<file path="config.mk">
export PLATFORM = asap7
export DESIGN_NAME = pipe_hazard_ctrl
export DESIGN_NICKNAME = d
export VERILOG_FILES = /design/src/rtl/pipe_hazard_ctrl.sv
export SDC_FILE = /design/constraint.sdc
export NUM_CORES = 1
export LEC_CHECK = 0
export CAP_MARGIN = 20
export CORE_UTILIZATION = 45
export CORNER = BC
export DETAILED_ROUTE_END_ITERATION = 6
export DONT_BUFFER_PORTS = 1
export HOLD_SLACK_MARGIN = 8.0
export PLACE_DENSITY = 0.69
export SLEW_MARGIN = 20
export SYNTH_ARGS = -nofsm -noshare
export SYNTH_HDL_FRONTEND = slang
export SYNTH_SLANG_ARGS = --single-unit
</file>
<file path="constraint.sdc">
# times in ps, capacitances in fF
create_clock -name clk -period 600 [get_ports clk]
set_clock_uncertainty 15 [all_clocks]
set_input_delay 90 -clock clk [delete_from_list [all_inputs] [get_ports clk]]
set_output_delay 90 -clock clk [all_outputs]
set_load 1 [all_outputs]
</file>
<file path="src/rtl/pipe_hazard_ctrl.sv">
// Stall/flush sequencer for the 5-stage pipeline: load-use bubbles, branch/jump flushes, data-memory waits.
// Optional build macro PIPE_PERF_CNT_EN adds saturating performance counters.
module pipe_hazard_ctrl #(
  parameter int MEM_TIMEOUT = 64,
  parameter int CNT_W       = 8
) (
  input  logic       clk,
  input  logic       reset,
  input  logic       ID_EX_MemRead,
  input  logic [4:0] ID_EX_RegWriteAddr,
  input  logic [4:0] IF_ID_Rs,
  input  logic [4:0] IF_ID_Rt,
  input  logic       ID_Jump,
  input  logic       EX_BranchTaken,
  input  logic       EX_MEM_MemRead,
  input  logic       EX_MEM_MemWrite,
  input  logic       mem_ready,
  output logic       PC_write,
  output logic       IF_ID_write,
  output logic       IF_ID_flush,
  output logic       ID_EX_flush,
  output logic       EX_MEM_write,
  output logic       MEM_WB_bubble,
`ifdef PIPE_PERF_CNT_EN
  output logic [31:0] perf_mem_stall,
  output logic [31:0] perf_loaduse,
  output logic [31:0] perf_flush,
`endif
  output logic       mem_err
);

  typedef enum logic [1:0] {
    RUN      = 2'd0,
    MEM_WAIT = 2'd1,
    ERR      = 2'd2
  } state_t;

  state_t           state_reg;
  logic [CNT_W-1:0] cnt_reg;
  logic             mem_err_reg;

  logic memreq;
  logic memstall;
  logic loaduse;
  logic freeze;

  assign memreq   = EX_MEM_MemRead | EX_MEM_MemWrite;
  assign memstall = memreq & ~mem_ready;
  assign loaduse  = ID_EX_MemRead && (ID_EX_RegWriteAddr != 5'd0) &&
                    ((ID_EX_RegWriteAddr == IF_ID_Rs) || (ID_EX_RegWriteAddr == IF_ID_Rt));

  // MEM_WAIT holds the freeze until mem_ready, regardless of what sits in MEM.
  assign freeze = (state_reg == ERR) ||
                  ((state_reg == MEM_WAIT) && !mem_ready) ||
                  ((state_reg == RUN) && memstall);

  always_ff @(posedge clk or negedge reset) begin
    if (!reset) begin
      state_reg   <= RUN;
      cnt_reg     <= '0;
      mem_err_reg <= 1'b0;
    end else begin
      case (state_reg)
        RUN: begin
          if (memstall) begin
            state_reg <= MEM_WAIT;
            cnt_reg   <= CNT_W'(1);
          end
        end
        MEM_WAIT: begin
          // A completion on the timeout cycle still counts as success.
          if (mem_ready) begin
            state_reg <= RUN;
            cnt_reg   <= '0;
          end else if (cnt_reg == CNT_W'(MEM_TIMEOUT)) begin
            state_reg   <= ERR;
            mem_err_reg <= 1'b1;
          end else begin
            cnt_reg <= cnt_reg + CNT_W'(1);
          end
        end
        ERR: begin
          mem_err_reg <= 1'b1;
        end
        default: begin
          state_reg <= RUN;
          cnt_reg   <= '0;
        end
      endcase
    end
  end

  assign mem_err = mem_err_reg;

  always_comb begin
    PC_write      = 1'b0;
    IF_ID_write   = 1'b0;
    IF_ID_flush   = 1'b0;
    ID_EX_flush   = 1'b0;
    EX_MEM_write  = 1'b0;
    MEM_WB_bubble = 1'b0;
    if (!reset) begin
      MEM_WB_bubble = 1'b0;
    end else if (freeze) begin
      MEM_WB_bubble = 1'b1;
    end else if (EX_BranchTaken) begin
      PC_write     = 1'b1;
      IF_ID_write  = 1'b1;
      IF_ID_flush  = 1'b1;
      ID_EX_flush  = 1'b1;
      EX_MEM_write = 1'b1;
    end else if (loaduse) begin
      ID_EX_flush  = 1'b1;
      EX_MEM_write = 1'b1;
    end else if (ID_Jump) begin
      PC_write     = 1'b1;
      IF_ID_write  = 1'b1;
      IF_ID_flush  = 1'b1;
      EX_MEM_write = 1'b1;
    end else begin
      PC_write     = 1'b1;
      IF_ID_write  = 1'b1;
      EX_MEM_write = 1'b1;
    end
  end

`ifdef PIPE_PERF_CNT_EN
  logic [2:0]  perf_inc;
  logic [31:0] perf_cnt_reg [3];

  // A bubble without an IF_ID flush can only be the load-use case.
  assign perf_inc[0] = MEM_WB_bubble & (state_reg != ERR);
  assign perf_inc[1] = ID_EX_flush & ~IF_ID_flush;
  assign perf_inc[2] = IF_ID_flush;

  genvar gi;
  generate
    for (gi = 0; gi < 3; gi++) begin : g_perf
      always_ff @(posedge clk or negedge reset) begin
        if (!reset) begin
          perf_cnt_reg[gi] <= '0;
        end else if (perf_inc[gi] && (perf_cnt_reg[gi] != 32'hFFFF_FFFF)) begin
          perf_cnt_reg[gi] <= perf_cnt_reg[gi] + 32'd1;
        end
      end
    end
  endgenerate

  assign perf_mem_stall = perf_cnt_reg[0];
  assign perf_loaduse   = perf_cnt_reg[1];
  assign perf_flush     = perf_cnt_reg[2];
`endif

endmodule
</file>
# After elaboration in Yosys (flattened, before gate mapping)
# Index checks and enable logic that the tools add are counted.
# totals
output_inout_bits,7
input_bits,23
wordCells,60
regBits,11
# op_classes
eq_ne,10
mux,28
reduce_logical,14
n_bitwise,4
add_sub_neg,1
# op_table
cell,count
$mux W8,3
$pmux W8 S3,1
$mux W1,19
$eq A5 B5 Y1,2
$reduce_and A3 Y1,3
$add A8 B1 Y8 const B,1
$eq A8 B7 Y1 const B,1
$mux W2,3
$pmux W2 S3,1
$reduce_bool A5 Y1,1
$logic_and A1 B1 Y1,4
$ne A2 B2 Y1 const B,2
$logic_or A1 B1 Y1,3
$ne A3 B2 Y1 const B,1
$ne A3 B3 Y1 const B,1
$eq A2 B1 Y1 const B,1
$eq A2 B2 Y1 const B,1
$logic_not A2 Y1,1
$ne A2 B1 Y1 const B,1
$not A1 Y1,2
$pmux W1 S2,1
$reduce_bool A2 Y1,1
$and A1 B1 Y1,1
$logic_not A1 Y1,1
$or A1 B1 Y1,1

# Depth between registers and ports, before layout
# Gate-level depths: netlist of run 1.
# depth
word_depth,7
mapped_depth,6
mapped_depth_nobuf,5

# Worst setup path before layout of run 1
# No wires, ideal clock.
# synth_timing
kind,input port to output port
start,in IF_ID_Rt[4]
end,out PC_write
required_time_ps,495.0
path_buffers,1
path_slack_ps,302.2
t_arrival_ps,192.8
path_stages,5
path_cell_list,XOR2x2 -> OR5x1 -> AO21x1 -> OA21x2 -> BUFx2
# synth_between
elab_chain_cells,7
# synth_rtl
item,line,rtl
"start, declared",12,"input logic [4:0] IF_ID_Rt,"
$eq A5 B5 Y1,50,((ID_EX_RegWriteAddr == IF_ID_Rs) || (ID_EX_RegWriteAddr == IF_ID_Rt));
$logic_or A1 B1 Y1,50,
$logic_and A1 B1 Y1,49,assign loaduse = ID_EX_MemRead && (ID_EX_RegWriteAddr != 5'd0) &&
$mux W1 (4 in a row),n/a,
"end, declared",18,"output logic PC_write,"
# Every way passes these cells.

# Worst setup path in the final report of run 1
# layout_timing
start,in IF_ID_Rt[4]
end,out IF_ID_flush
# layout_between
elab_chain_cells,7
# layout_rtl
item,line,rtl
$eq A5 B5 Y1,50,
$logic_or A1 B1 Y1,50,
$logic_and A1 B1 Y1,49,
$mux W1,112,end else if (loaduse) begin
$mux W1,106,end else if (EX_BranchTaken) begin
$mux W1,104,end else if (freeze) begin
$mux W1,102,if (!reset) begin
"end, declared",20,"output logic IF_ID_flush,"
# Every way passes these cells.

==> flow_metrics.env, run 1 <==
export IMPL_nFillCells=137
export IMPL_dpl_hpwl_um=167
export IMPL_cts_resized=0
export IMPL_drv_slew=0
export IMPL_synthTopCellsByCount="DFFASRHQNx1 (11), XOR2x2 (11), INVx1 (10)"
export IMPL_clockRootBuffer="BUFx2"
export IMPL_worst_slew_pin_slew_ps=58.2
export IMPL_place_ws_ps=304
export IMPL_grt_usage_pct=5.28
export IMPL_tns_ps=0
export IMPL_cp_max_fo=3
export IMPL_worst_ep_arrival_time_ps=191
export IMPL_drt_iter0_drc=22
export IMPL_grt_pass1_vias=793
export IMPL_p_leak_nw=6.91
export IMPL_hold_path_class="primary input to async pin"
export IMPL_slowest_stage="OR5x1"
export IMPL_totalWireLength_um=203
export IMPL_synthCells=84
export IMPL_ys_seq_area_share_pct=35.1
export IMPL_drcViolationCount=0
export IMPL_wl_per_cell_um=1.54
export IMPL_grt_first_pass_wirelength_um=333
export IMPL_overflow=0
export IMPL_start_kind="primary input"
export IMPL_irDropWorstVdd_uv=1360
export IMPL_clk_pin_slew_worst_paths_ps=16
export IMPL_cts_buffers=3
export IMPL_status="completed"
export IMPL_multi_input_area_sq_um=7.01
export IMPL_portBuffers=0
export IMPL_cp_required_ps=495
export IMPL_place_congestion=0.508
export IMPL_synth_warning_count=1
export IMPL_power_mw=0.0522
export IMPL_synth_area_leaders="DFFASRHQNx1 (35%), XOR2x2 (15%), AO21x1 (6.6%)"
export IMPL_start_util_pct=48.2
export IMPL_num_vias=779
export IMPL_grtUsagem4_pct=2.65
export IMPL_worstPathCellList="XOR2x2 > OR5x1 > AO21x1 > AO21x1 > AND2x2"
export IMPL_synth_flop_cell="DFFASRHQNx1"
export IMPL_yosysTopAreaCell="DFFASRHQNx1"
export IMPL_fmax_mhz=3380
export IMPL_io_pins=30
export IMPL_drive_above_1_share_pct=35.4
export IMPL_hold_viol=0
export IMPL_core_sq_um=24.7
export IMPL_crit_path_end_kind="primary output"
export IMPL_via_per_inst=5.90
export IMPL_nets=120
export IMPL_clock_latency_ps=30
export IMPL_drv_cap=0
export IMPL_grtUsagem2_pct=9.87
export IMPL_dieArea_sq_um=51.0
export IMPL_cts_hold_buf=0
export IMPL_diodes=0
export IMPL_netlist_area_sq_um=11.9
export IMPL_clock_sinks=11
export IMPL_firstDrtPassIters=2
export IMPL_ys_ff_latch=11
export IMPL_postCtsSetupRepairBufs=0
export IMPL_cts_tree="built"
export IMPL_period_needed_ps=296
export IMPL_finalSetupViolCount=0
export IMPL_grt_max_degree=14
export IMPL_area_growth_pct=13.1
export IMPL_period_share_pct=49.3
export IMPL_gr_max_usage_layer="M2"
export IMPL_slew_headroom_pct=81.8
export IMPL_synth_top_area_share_pct=35.1
export IMPL_die_w_um=7.14
export IMPL_path_common_cell="AO21x1"
export IMPL_use_m3_pct=9.43
export IMPL_largest_reg_flops=8
export IMPL_rows=18
export IMPL_cts_max_path_buffers=2
export IMPL_rsz0062_at_grt="false"
export IMPL_max_stage_delay_ps=32
export IMPL_ant_nets=0
export IMPL_cts_max_level=1
export IMPL_synth_cell_types=26
export IMPL_critPathKind="primary input to primary output"
export IMPL_fp_dieH_um=7.14
export IMPL_power_density_nw_per_um2=3880
export IMPL_avgSynthCellArea_sq_um=0.141
export IMPL_register_area_sq_um=4.17
export IMPL_fin_ws_ps=304
export IMPL_ys_async_sr_fraction_pct=100
## cell usage in the layout (no fill, tap or decap), types with 2 or more instances in the layout
| cell | instances |
|---|---|
| OAI21x1 | 3 |
| AOI21x1 | 2 |
| DFFASRHQNx1 | 11 |
| OR2x2 | 4 |
| TIEHIx1 | 11 |
| NOR2x1 | 2 |
| INVx1 | 10 |
| OA211x2 | 3 |
| OR5x1 | 3 |
| AND2x2 | 5 |
| AO21x1 | 9 |
| OR4x1 | 2 |
| OA21x2 | 2 |
| NAND2x1 | 3 |
| AND3x1 | 3 |
| BUFx2 | 4 |
| XOR2x2 | 11 |
## worst paths after layout
| kind | cells past startpoint | slack [ps] | end | from |
|---|---|---|---|---|
| worst max-delay path | 5 | 304 | IF_ID_flush | IF_ID_Rt[4] |
| worst min-delay path | 0 | 25 | mem_err$_DFFE_PN0P_ | reset |
| worst max register to register | 5 | 384 | cnt_reg[7]$_DFFE_PN0P_ | cnt_reg[0]$_DFFE_PN0P_ |
| worst min register to register | 2 | 38 | mem_err$_DFFE_PN0P_ | mem_err$_DFFE_PN0P_ |
| max in group asynchronous | 0 | 534 | cnt_reg[0]$_DFFE_PN0P_ | reset |
| min in group clk | 2 | 38 | mem_err$_DFFE_PN0P_ | mem_err$_DFFE_PN0P_ |
## kinds of logic (layout without fill, tap and decap cells)
kind of cell    after synthesis  after routing  synth area share (%)
compound gates               21             21                  19.4
buf+inv                      12             14                  5.52
flops                        11             11                  35.1
xor+xnor                     12             12                  16.2
other cells                   1             11                 0.368
simple gates                 27             27                  23.4
## layout make-up
type	count	area share, %
tie	11	3.58
tap	36	7.81
multi-input combinational	60	52.2
sequential	11	31.0
inverter	10	3.25
clock buffer	4	2.17
## per-layer routing
layer / vias up / wire, um
M7: - / 0
M6: 0 / 0
M5: 0 / 22
M4: 26 / 20
M3: 54 / 92
M2: 397 / 68
M1: 302 / -
## worst max-delay path: cells and delay by family
| kind | cells | cell delay, ps |
|---|---|---|
| and+or+nand+nor | 2 | 46 |
| AOI/OAI and AO/OA | 2 | 37 |
| xor gates and xnor gates | 1 | 17 |
## power by group
group | internal, mW | switching [mW] | total (mW)
sequential | 0.0181 | 0.00171 | 0.0198
combinational | 0.00792 | 0.00579 | 0.0137
clock | 0.00885 | 0.00978 | 0.0186
total | 0.0349 | 0.0173 | 0.0522
## metrics by stage
step | area (sq um) | std cells | util, % | hold slack [ps]
after CTS | 13.4 | 132 | 54.5 | 24.3
after global routing | 13.4 | 132 | 54.5 | 22.4
after global placement | 13.2 | 128 | 53.3 | 38.8
after detailed placement | 13.2 | 128 | 53.3 | 38.6
final | 13.4 | 132 | 54.5 | 24.6
after floorplan | 12.3 | 94 | - | 36.2
(Power assumes the default switching activity.)
==> run 2, diff against run 1 <==
--- a/config.mk
+++ b/config.mk
@@ -5,6 +5,7 @@
 export SDC_FILE = /design/constraint.sdc
 export NUM_CORES = 1
 export LEC_CHECK = 0
+export ABC_AREA = 1
 export CAP_MARGIN = 20
 export CORE_UTILIZATION = 45
 export CORNER = BC
==> constraint.sdc (replaced) <==
# times in ps, capacitances in fF
create_clock -name clk -period 290 [get_ports clk]
set_clock_uncertainty 15 [all_clocks]
set_input_delay 43.5 -clock clk [delete_from_list [all_inputs] [get_ports clk]]
set_output_delay 43.5 -clock clk [all_outputs]
set_load 1 [all_outputs]
==> flow_metrics.env, run 2 <==
export IMPL_status="completed"
export IMPL_nets=136
export IMPL_grt_max_degree=12
export IMPL_stdcell_count=150
export IMPL_synth_top_area_share_pct=32.9
export IMPL_ys_async_sr_fraction_pct=100
export IMPL_nFillCells=141
export IMPL_hold_path_class="primary input to async pin"
export IMPL_synthCells=97
export IMPL_clk_pin_slew_worst_paths_ps=16
export IMPL_clock_latency_ps=30
export IMPL_hold_viol=0
export IMPL_fmax_mhz=4420
export IMPL_io_pins=30
export IMPL_synth_cell_types=25
export IMPL_grt_first_pass_wirelength_um=363
export IMPL_tns_ps=0
export IMPL_drv_slew=0
export IMPL_worst_slew_pin_slew_ps=65.6
export IMPL_wl_m3_um=96
export IMPL_rows=19
export IMPL_crit_path_end_kind="primary output"
export IMPL_grt_usage_pct=5.42
export IMPL_route_m4_wl_um=25
export IMPL_p_leak_nw=8.35
export IMPL_avgSynthCellArea_sq_um=0.131
export IMPL_fp_dieH_um=7.31
export IMPL_final_common_cell="INVx1"
export IMPL_cts_max_path_buffers=2
export IMPL_ys_seq_area_share_pct=32.9
export IMPL_cp_required_ps=232
export IMPL_portBuffers=0
export IMPL_synth_simple_area_share_pct=24.0
export IMPL_cp_max_fo=4
export IMPL_register_area_sq_um=4.17
export IMPL_power_density_nw_per_um2=6520
export IMPL_synth_warning_count=1
export IMPL_cts_max_level=1
export IMPL_synth_adder_area_share_pct=0
export IMPL_synthTopCellsByCount="INVx1 (13), DFFASRHQNx1 (11), NAND2x1 (10)"
export IMPL_period_needed_ps=226
export IMPL_synth_compound_area_share_pct=21.1
export IMPL_dieArea_sq_um=53.4
export IMPL_irDropWorstVdd_uv=3560
export IMPL_critPathKind="flop to primary output"
export IMPL_core_sq_um=26.9
export IMPL_dpl_hpwl_um=169
export IMPL_worst_ep_arrival_time_ps=168
export IMPL_multi_input_area_sq_um=7.65
export IMPL_clockRootBuffer="BUFx2"
export IMPL_grt_pass1_vias=860
export IMPL_num_vias=834
export IMPL_firstDrtPassIters=2
export IMPL_drcViolationCount=0
export IMPL_hold_ws_ps=9.49
export IMPL_place_congestion=0.457
export IMPL_drv_cap=0
export IMPL_totalWireLength_um=211
export IMPL_diodes=0
export IMPL_largest_reg_flops=8
export IMPL_synth_xor_area_share_pct=15.2
export IMPL_rsz0062_at_grt="false"
export IMPL_clock_sinks=11
export IMPL_synth_flop_cell="DFFASRHQNx1"
export IMPL_wl_per_cell_um=1.41
export IMPL_drt_iter0_drc=2
export IMPL_area_growth_pct=15.1
export IMPL_m2Wirelength_um=68
export IMPL_netlist_area_sq_um=12.7
export IMPL_start_util_pct=47.2
export IMPL_dp_cells=144
export IMPL_overflow=0
export IMPL_start_kind="flop"
export IMPL_synth_area_leaders="DFFASRHQNx1 (33%), XNOR2x2 (11%), NAND2x1 (6.9%)"
export IMPL_finalSetupViolCount=0
export IMPL_synth_comb_area_leader="simple AND/OR/NAND/NOR gates"
export IMPL_period_share_pct=78.1
export IMPL_cts_buffers=3
export IMPL_drive_above_1_share_pct=29.5
export IMPL_die_w_um=7.31
export IMPL_synth_most_common_cell="INVx1"
export IMPL_slew_headroom_pct=79.5
export IMPL_rr_worst_depth=6
export IMPL_yosysTopAreaCell="DFFASRHQNx1"
export IMPL_layout_common_cells="INVx1 (13), DFFASRHQNx1 (11), TIEHIx1 (11)"
export IMPL_via_per_inst=5.56
export IMPL_cts_tree="built"
export IMPL_ant_nets=0
export IMPL_ys_ff_latch=11
==> run 2: changes by cell type after synthesis, moves of 3 or more <==
cell | previous run | this run
XNOR2x2 | 1 | 9
XOR2x2 | 11 | 3
NAND2x1 | 3 | 10
NOR2x1 | 2 | 8
INVx1 | 10 | 13
INVx2 | 0 | 3
OA211x2 | 3 | 0
OAI21x1 | 3 | 6
OAI22x1 | 0 | 3
OR5x1 | 3 | 0
==> run 2: routing by layer <==
metal	global-route usage, %	vias to the layer above	part of all wire (%)
M2	10.1	438	32
M1	-	333	-
M5	3.07	0	10
M3	10.5	41	45
M7	0	-	0
M6	0	0	0
M4	3.09	22	12
==> run 2: final timing paths <==
kind | start | end | slack (ps)
setup / recovery | state_reg[1]$_DFFE_PN0P_ | IF_ID_write | 64
setup reg to reg | cnt_reg[0]$_DFFE_PN0P_ | cnt_reg[6]$_DFFE_PN0P_ | 102
min in group clk | EX_MEM_MemRead | state_reg[0]$_DFFE_PN0P_ | 13
max in group asynchronous | reset | mem_err$_DFFE_PN0P_ | 240
hold reg to reg | state_reg[1]$_DFFE_PN0P_ | state_reg[1]$_DFFE_PN0P_ | 30
hold / removal | reset | cnt_reg[2]$_DFFE_PN0P_ | 9
==> run 2: logic make-up after synthesis <==
| group | count (synthesis) |
|---|---|
| AO/OA/AOI/OAI | 24 |
| XOR/XNOR | 12 |
| buffers and inverters | 17 |
| flip-flops | 11 |
| other | 1 |
| AND/OR/NAND/NOR | 32 |
==> run 2: layout make-up <==
cell class                      count  share of cell area [%]
Tie cell                           11                    3.30
Sequential cell                    11                    28.6
Clock buffer                        4                    2.00
Multi-Input combinational cell     68                    52.4
Tap cell                           38                    7.59
Inverter                           16                    5.09
Timing Repair Buffer                2                   0.999
==> run 2: critical path, cell delays in order (launching register included) <==
cell	delay, ps
DFFASRHQNx1	51
AND2x2	24
NAND2x1	9
OA21x2	18
NOR2x1	14
OAI21x1	10
INVx1	12
==> run 2: timing repair <==
action	4_1_cts	5_1_grt
hold endpoints to repair	11	0
gates resized for setup	0	0
hold buffers	2	0
setup buffers	0	0
==> run 2: where the power goes <==
part	switching, mW	leakage, nW	internal, mW
Sequential	0	1.25	0.0389
Combinational	0.00802	6.93	0.0104
Clock	0.0196	0.174	0.0183
==> run 2: metrics by stage <==
step           instance area, sq um  power (mW)  utilization (%)  setup WS [ps]
4_1_cts                        14.6      0.0960             54.3           62.6
2_1_floorplan                  13.1      0.0562                -           89.6
5_1_grt                        14.6      0.0982             54.3           54.1
3_3_place_gp                   14.2      0.0566             52.7           99.6
6_report                       14.6      0.0951             54.3           63.6
3_5_place_dp                   14.2      0.0567             52.7           97.2
==> run 3, diff against run 2 <==
--- a/config.mk
+++ b/config.mk
@@ -12,7 +12,7 @@
 export DETAILED_ROUTE_END_ITERATION = 6
 export DONT_BUFFER_PORTS = 1
 export HOLD_SLACK_MARGIN = 8.0
-export PLACE_DENSITY = 0.69
+export PLACE_DENSITY = 0.71
 export SLEW_MARGIN = 20
 export SYNTH_ARGS = -nofsm -noshare
 export SYNTH_HDL_FRONTEND = slang
==> constraint.sdc (replaced) <==
# times in ps, capacitances in fF
create_clock -name clk -period 192 [get_ports clk]
set_clock_uncertainty 15 [all_clocks]
set_input_delay 28.8 -clock clk [delete_from_list [all_inputs] [get_ports clk]]
set_output_delay 28.8 -clock clk [all_outputs]
set_load 1 [all_outputs]
==> flow_metrics.env, run 3 (synthesis gave the netlist of run 2 again) <==
export IMPL_route_m4_wl_um=21
export IMPL_p_sw_share_pct=29.0
export IMPL_comb_power_share_pct=20.9
export IMPL_wl_m3_um=99
export IMPL_io_pins=30
export IMPL_dpl_hpwl_um=169
export IMPL_status="finished with violations"
export IMPL_grt_max_degree=12
export IMPL_p_leak_nw=9.77
export IMPL_overflow=0
export IMPL_critPathKind="flop to primary output"
export IMPL_wl_per_cell_um=1.34
export IMPL_worst_ep_arrival_time_ps=160
export IMPL_start_util_pct=47.2
export IMPL_p_switching_mw=0.0425
export IMPL_place_congestion=0.457
export IMPL_slew_headroom_pct=81.3
export IMPL_rr_worst_depth=5
export IMPL_period_needed_ps=204
export IMPL_p_clk_share_pct=39.0
export IMPL_rows=19
export IMPL_fmax_mhz=4900
export IMPL_diodes=0
export IMPL_cts_tree="built"
export IMPL_layout_common_cells="INVx1 (12), BUFx2 (12), DFFASRHQNx1 (11), TIEHIx1 (11), NAND2x1 (10)"
export IMPL_rr_startpoint="cnt_reg[6]$_DFFE_PN0P_"
export IMPL_area_growth_pct=25.1
export IMPL_hold_ws_ps=17.8
export IMPL_worst_slew_pin_slew_ps=59.9
export IMPL_tns_ps=-41.6
export IMPL_hold_viol=0
export IMPL_violations="negative setup slack"
export IMPL_cts_max_level=1
export IMPL_firstDrtPassIters=2
export IMPL_rsz0062_at_grt="true"
export IMPL_rrSetupSlack_ps=11
export IMPL_crit_path_end_kind="primary output"
export IMPL_totalWireLength_um=219
export IMPL_timing_rr_end="cnt_reg[0]$_DFFE_PN0P_"
export IMPL_clock_latency_ps=30
export IMPL_die_w_um=7.31
export IMPL_dpl_cell_area_sq_um=14.6
export IMPL_fp_dieH_um=7.31
export IMPL_internal_power_mw=0.104
export IMPL_place_ws_ps=12.8
export IMPL_grt_first_pass_wirelength_um=369
export IMPL_cp_required_ps=148
export IMPL_portBuffers=0
export IMPL_p_seq_share_pct=40.1
export IMPL_drcViolationCount=0
export IMPL_cts_max_path_buffers=2
export IMPL_hold_path_class="primary input to async pin"
export IMPL_ant_nets=0
export IMPL_grt_usage_pct=5.53
export IMPL_m2Wirelength_um=73
export IMPL_nets=150
export IMPL_period_share_pct=106
export IMPL_via_per_inst=5.54
export IMPL_drv_slew=0
export IMPL_start_kind="flop"
export IMPL_clock_sinks=11
export IMPL_fin_ws_ps=-12.2
export IMPL_final_area_sq_um=15.9
export IMPL_power_density_nw_per_um2=9230
export IMPL_clk_pin_slew_worst_paths_ps=15
export IMPL_grt_pass1_vias=922
export IMPL_final_core_utilization_pct=59.0
export IMPL_irDropWorstVdd_uv=4030
export IMPL_drive_above_1_share_pct=38.9
export IMPL_largest_reg_flops=8
export IMPL_finalSetupViolCount=4
export IMPL_dieArea_sq_um=53.4
export IMPL_cp_max_fo=3
export IMPL_drv_cap=0
export IMPL_core_sq_um=26.9
export IMPL_drt_iter0_drc=10
export IMPL_clockRootBuffer="BUFx2"
export IMPL_cts_buffers=3
export IMPL_num_vias=908
==> run 3: cell count changes in the layout (fill, tap and decap cells not counted) <==
cell	change
BUFx3	+8
BUFx2	+6
INVx1	-1
NOR2x1	-1
INVx2	+1
AND2x4	+1
AND2x2	-1
NOR2x2	+1
==> run 3: worst max-delay path by stage <==
stage                     slack [ps]  depth (start not counted)          end                startpoint
after floorplan                    6                          7     PC_write  state_reg[1]$_DFFE_PN0P_
after global placement            14                          6     PC_write  state_reg[1]$_DFFE_PN0P_
after detailed placement          13                          6     PC_write  state_reg[1]$_DFFE_PN0P_
after CTS                        -12                          6     PC_write  state_reg[1]$_DFFE_PN0P_
after global routing             -20                          6  IF_ID_flush  state_reg[1]$_DFFE_PN0P_
final                            -12                          6  IF_ID_flush  state_reg[1]$_DFFE_PN0P_
==> run 3: power groups by stage <==
stage          logic, mW  clock network [mW]  registers, mW
2_1_floorplan     0.0245                   0         0.0603
3_3_place_gp      0.0251                   0         0.0603
3_5_place_dp      0.0253                   0         0.0603
4_1_cts           0.0306              0.0579         0.0587
5_1_grt           0.0318              0.0619         0.0586
6_report          0.0306              0.0570         0.0587
==> run 3: critical path: stages, from the launching register on <==
cell         delay, ps
DFFASRHQNx1         48
AND2x2              21
NAND2x1             10
OA21x2              20
NOR2x2              10
OAI21x1             10
NOR2x1              11
==> run 3: cell type report <==
class,count,area (sq um)
tie,11,0.481
timing repair buffer,16,1.28
tap,38,1.11
inverter,16,0.758
fill,147,11.0
clock buffer,4,0.292
multi-input combinational,68,7.77
sequential,11,4.17
==> run 3: stage by stage <==
stage               instances  total power, mW
floorplan                 107           0.0849
global placement          149           0.0854
detailed placement        149           0.0856
CTS                       164            0.147
global route              164            0.152
finish                    164            0.146
==> run 3: per-layer routing <==
metal | up-vias | GRT usage, % | share of wire, %
M7 | - | 0 | 0
M3 | 58 | 10.4 | 45
M1 | 361 | - | -
M4 | 21 | 1.95 | 9.6
M5 | 0 | 4.32 | 11
M2 | 468 | 10.8 | 33
M6 | 0 | 0 | 0
==> run 3: timing repair <==
item | in CTS | in global routing
endpoints found under the hold margin | 13 | 0
resized for setup | 2 | 1
pin swaps | 1 | 0
setup buffers | 3 | 0
hold buffers | 8 | 0
endpoints found under the setup margin | 5 | 5
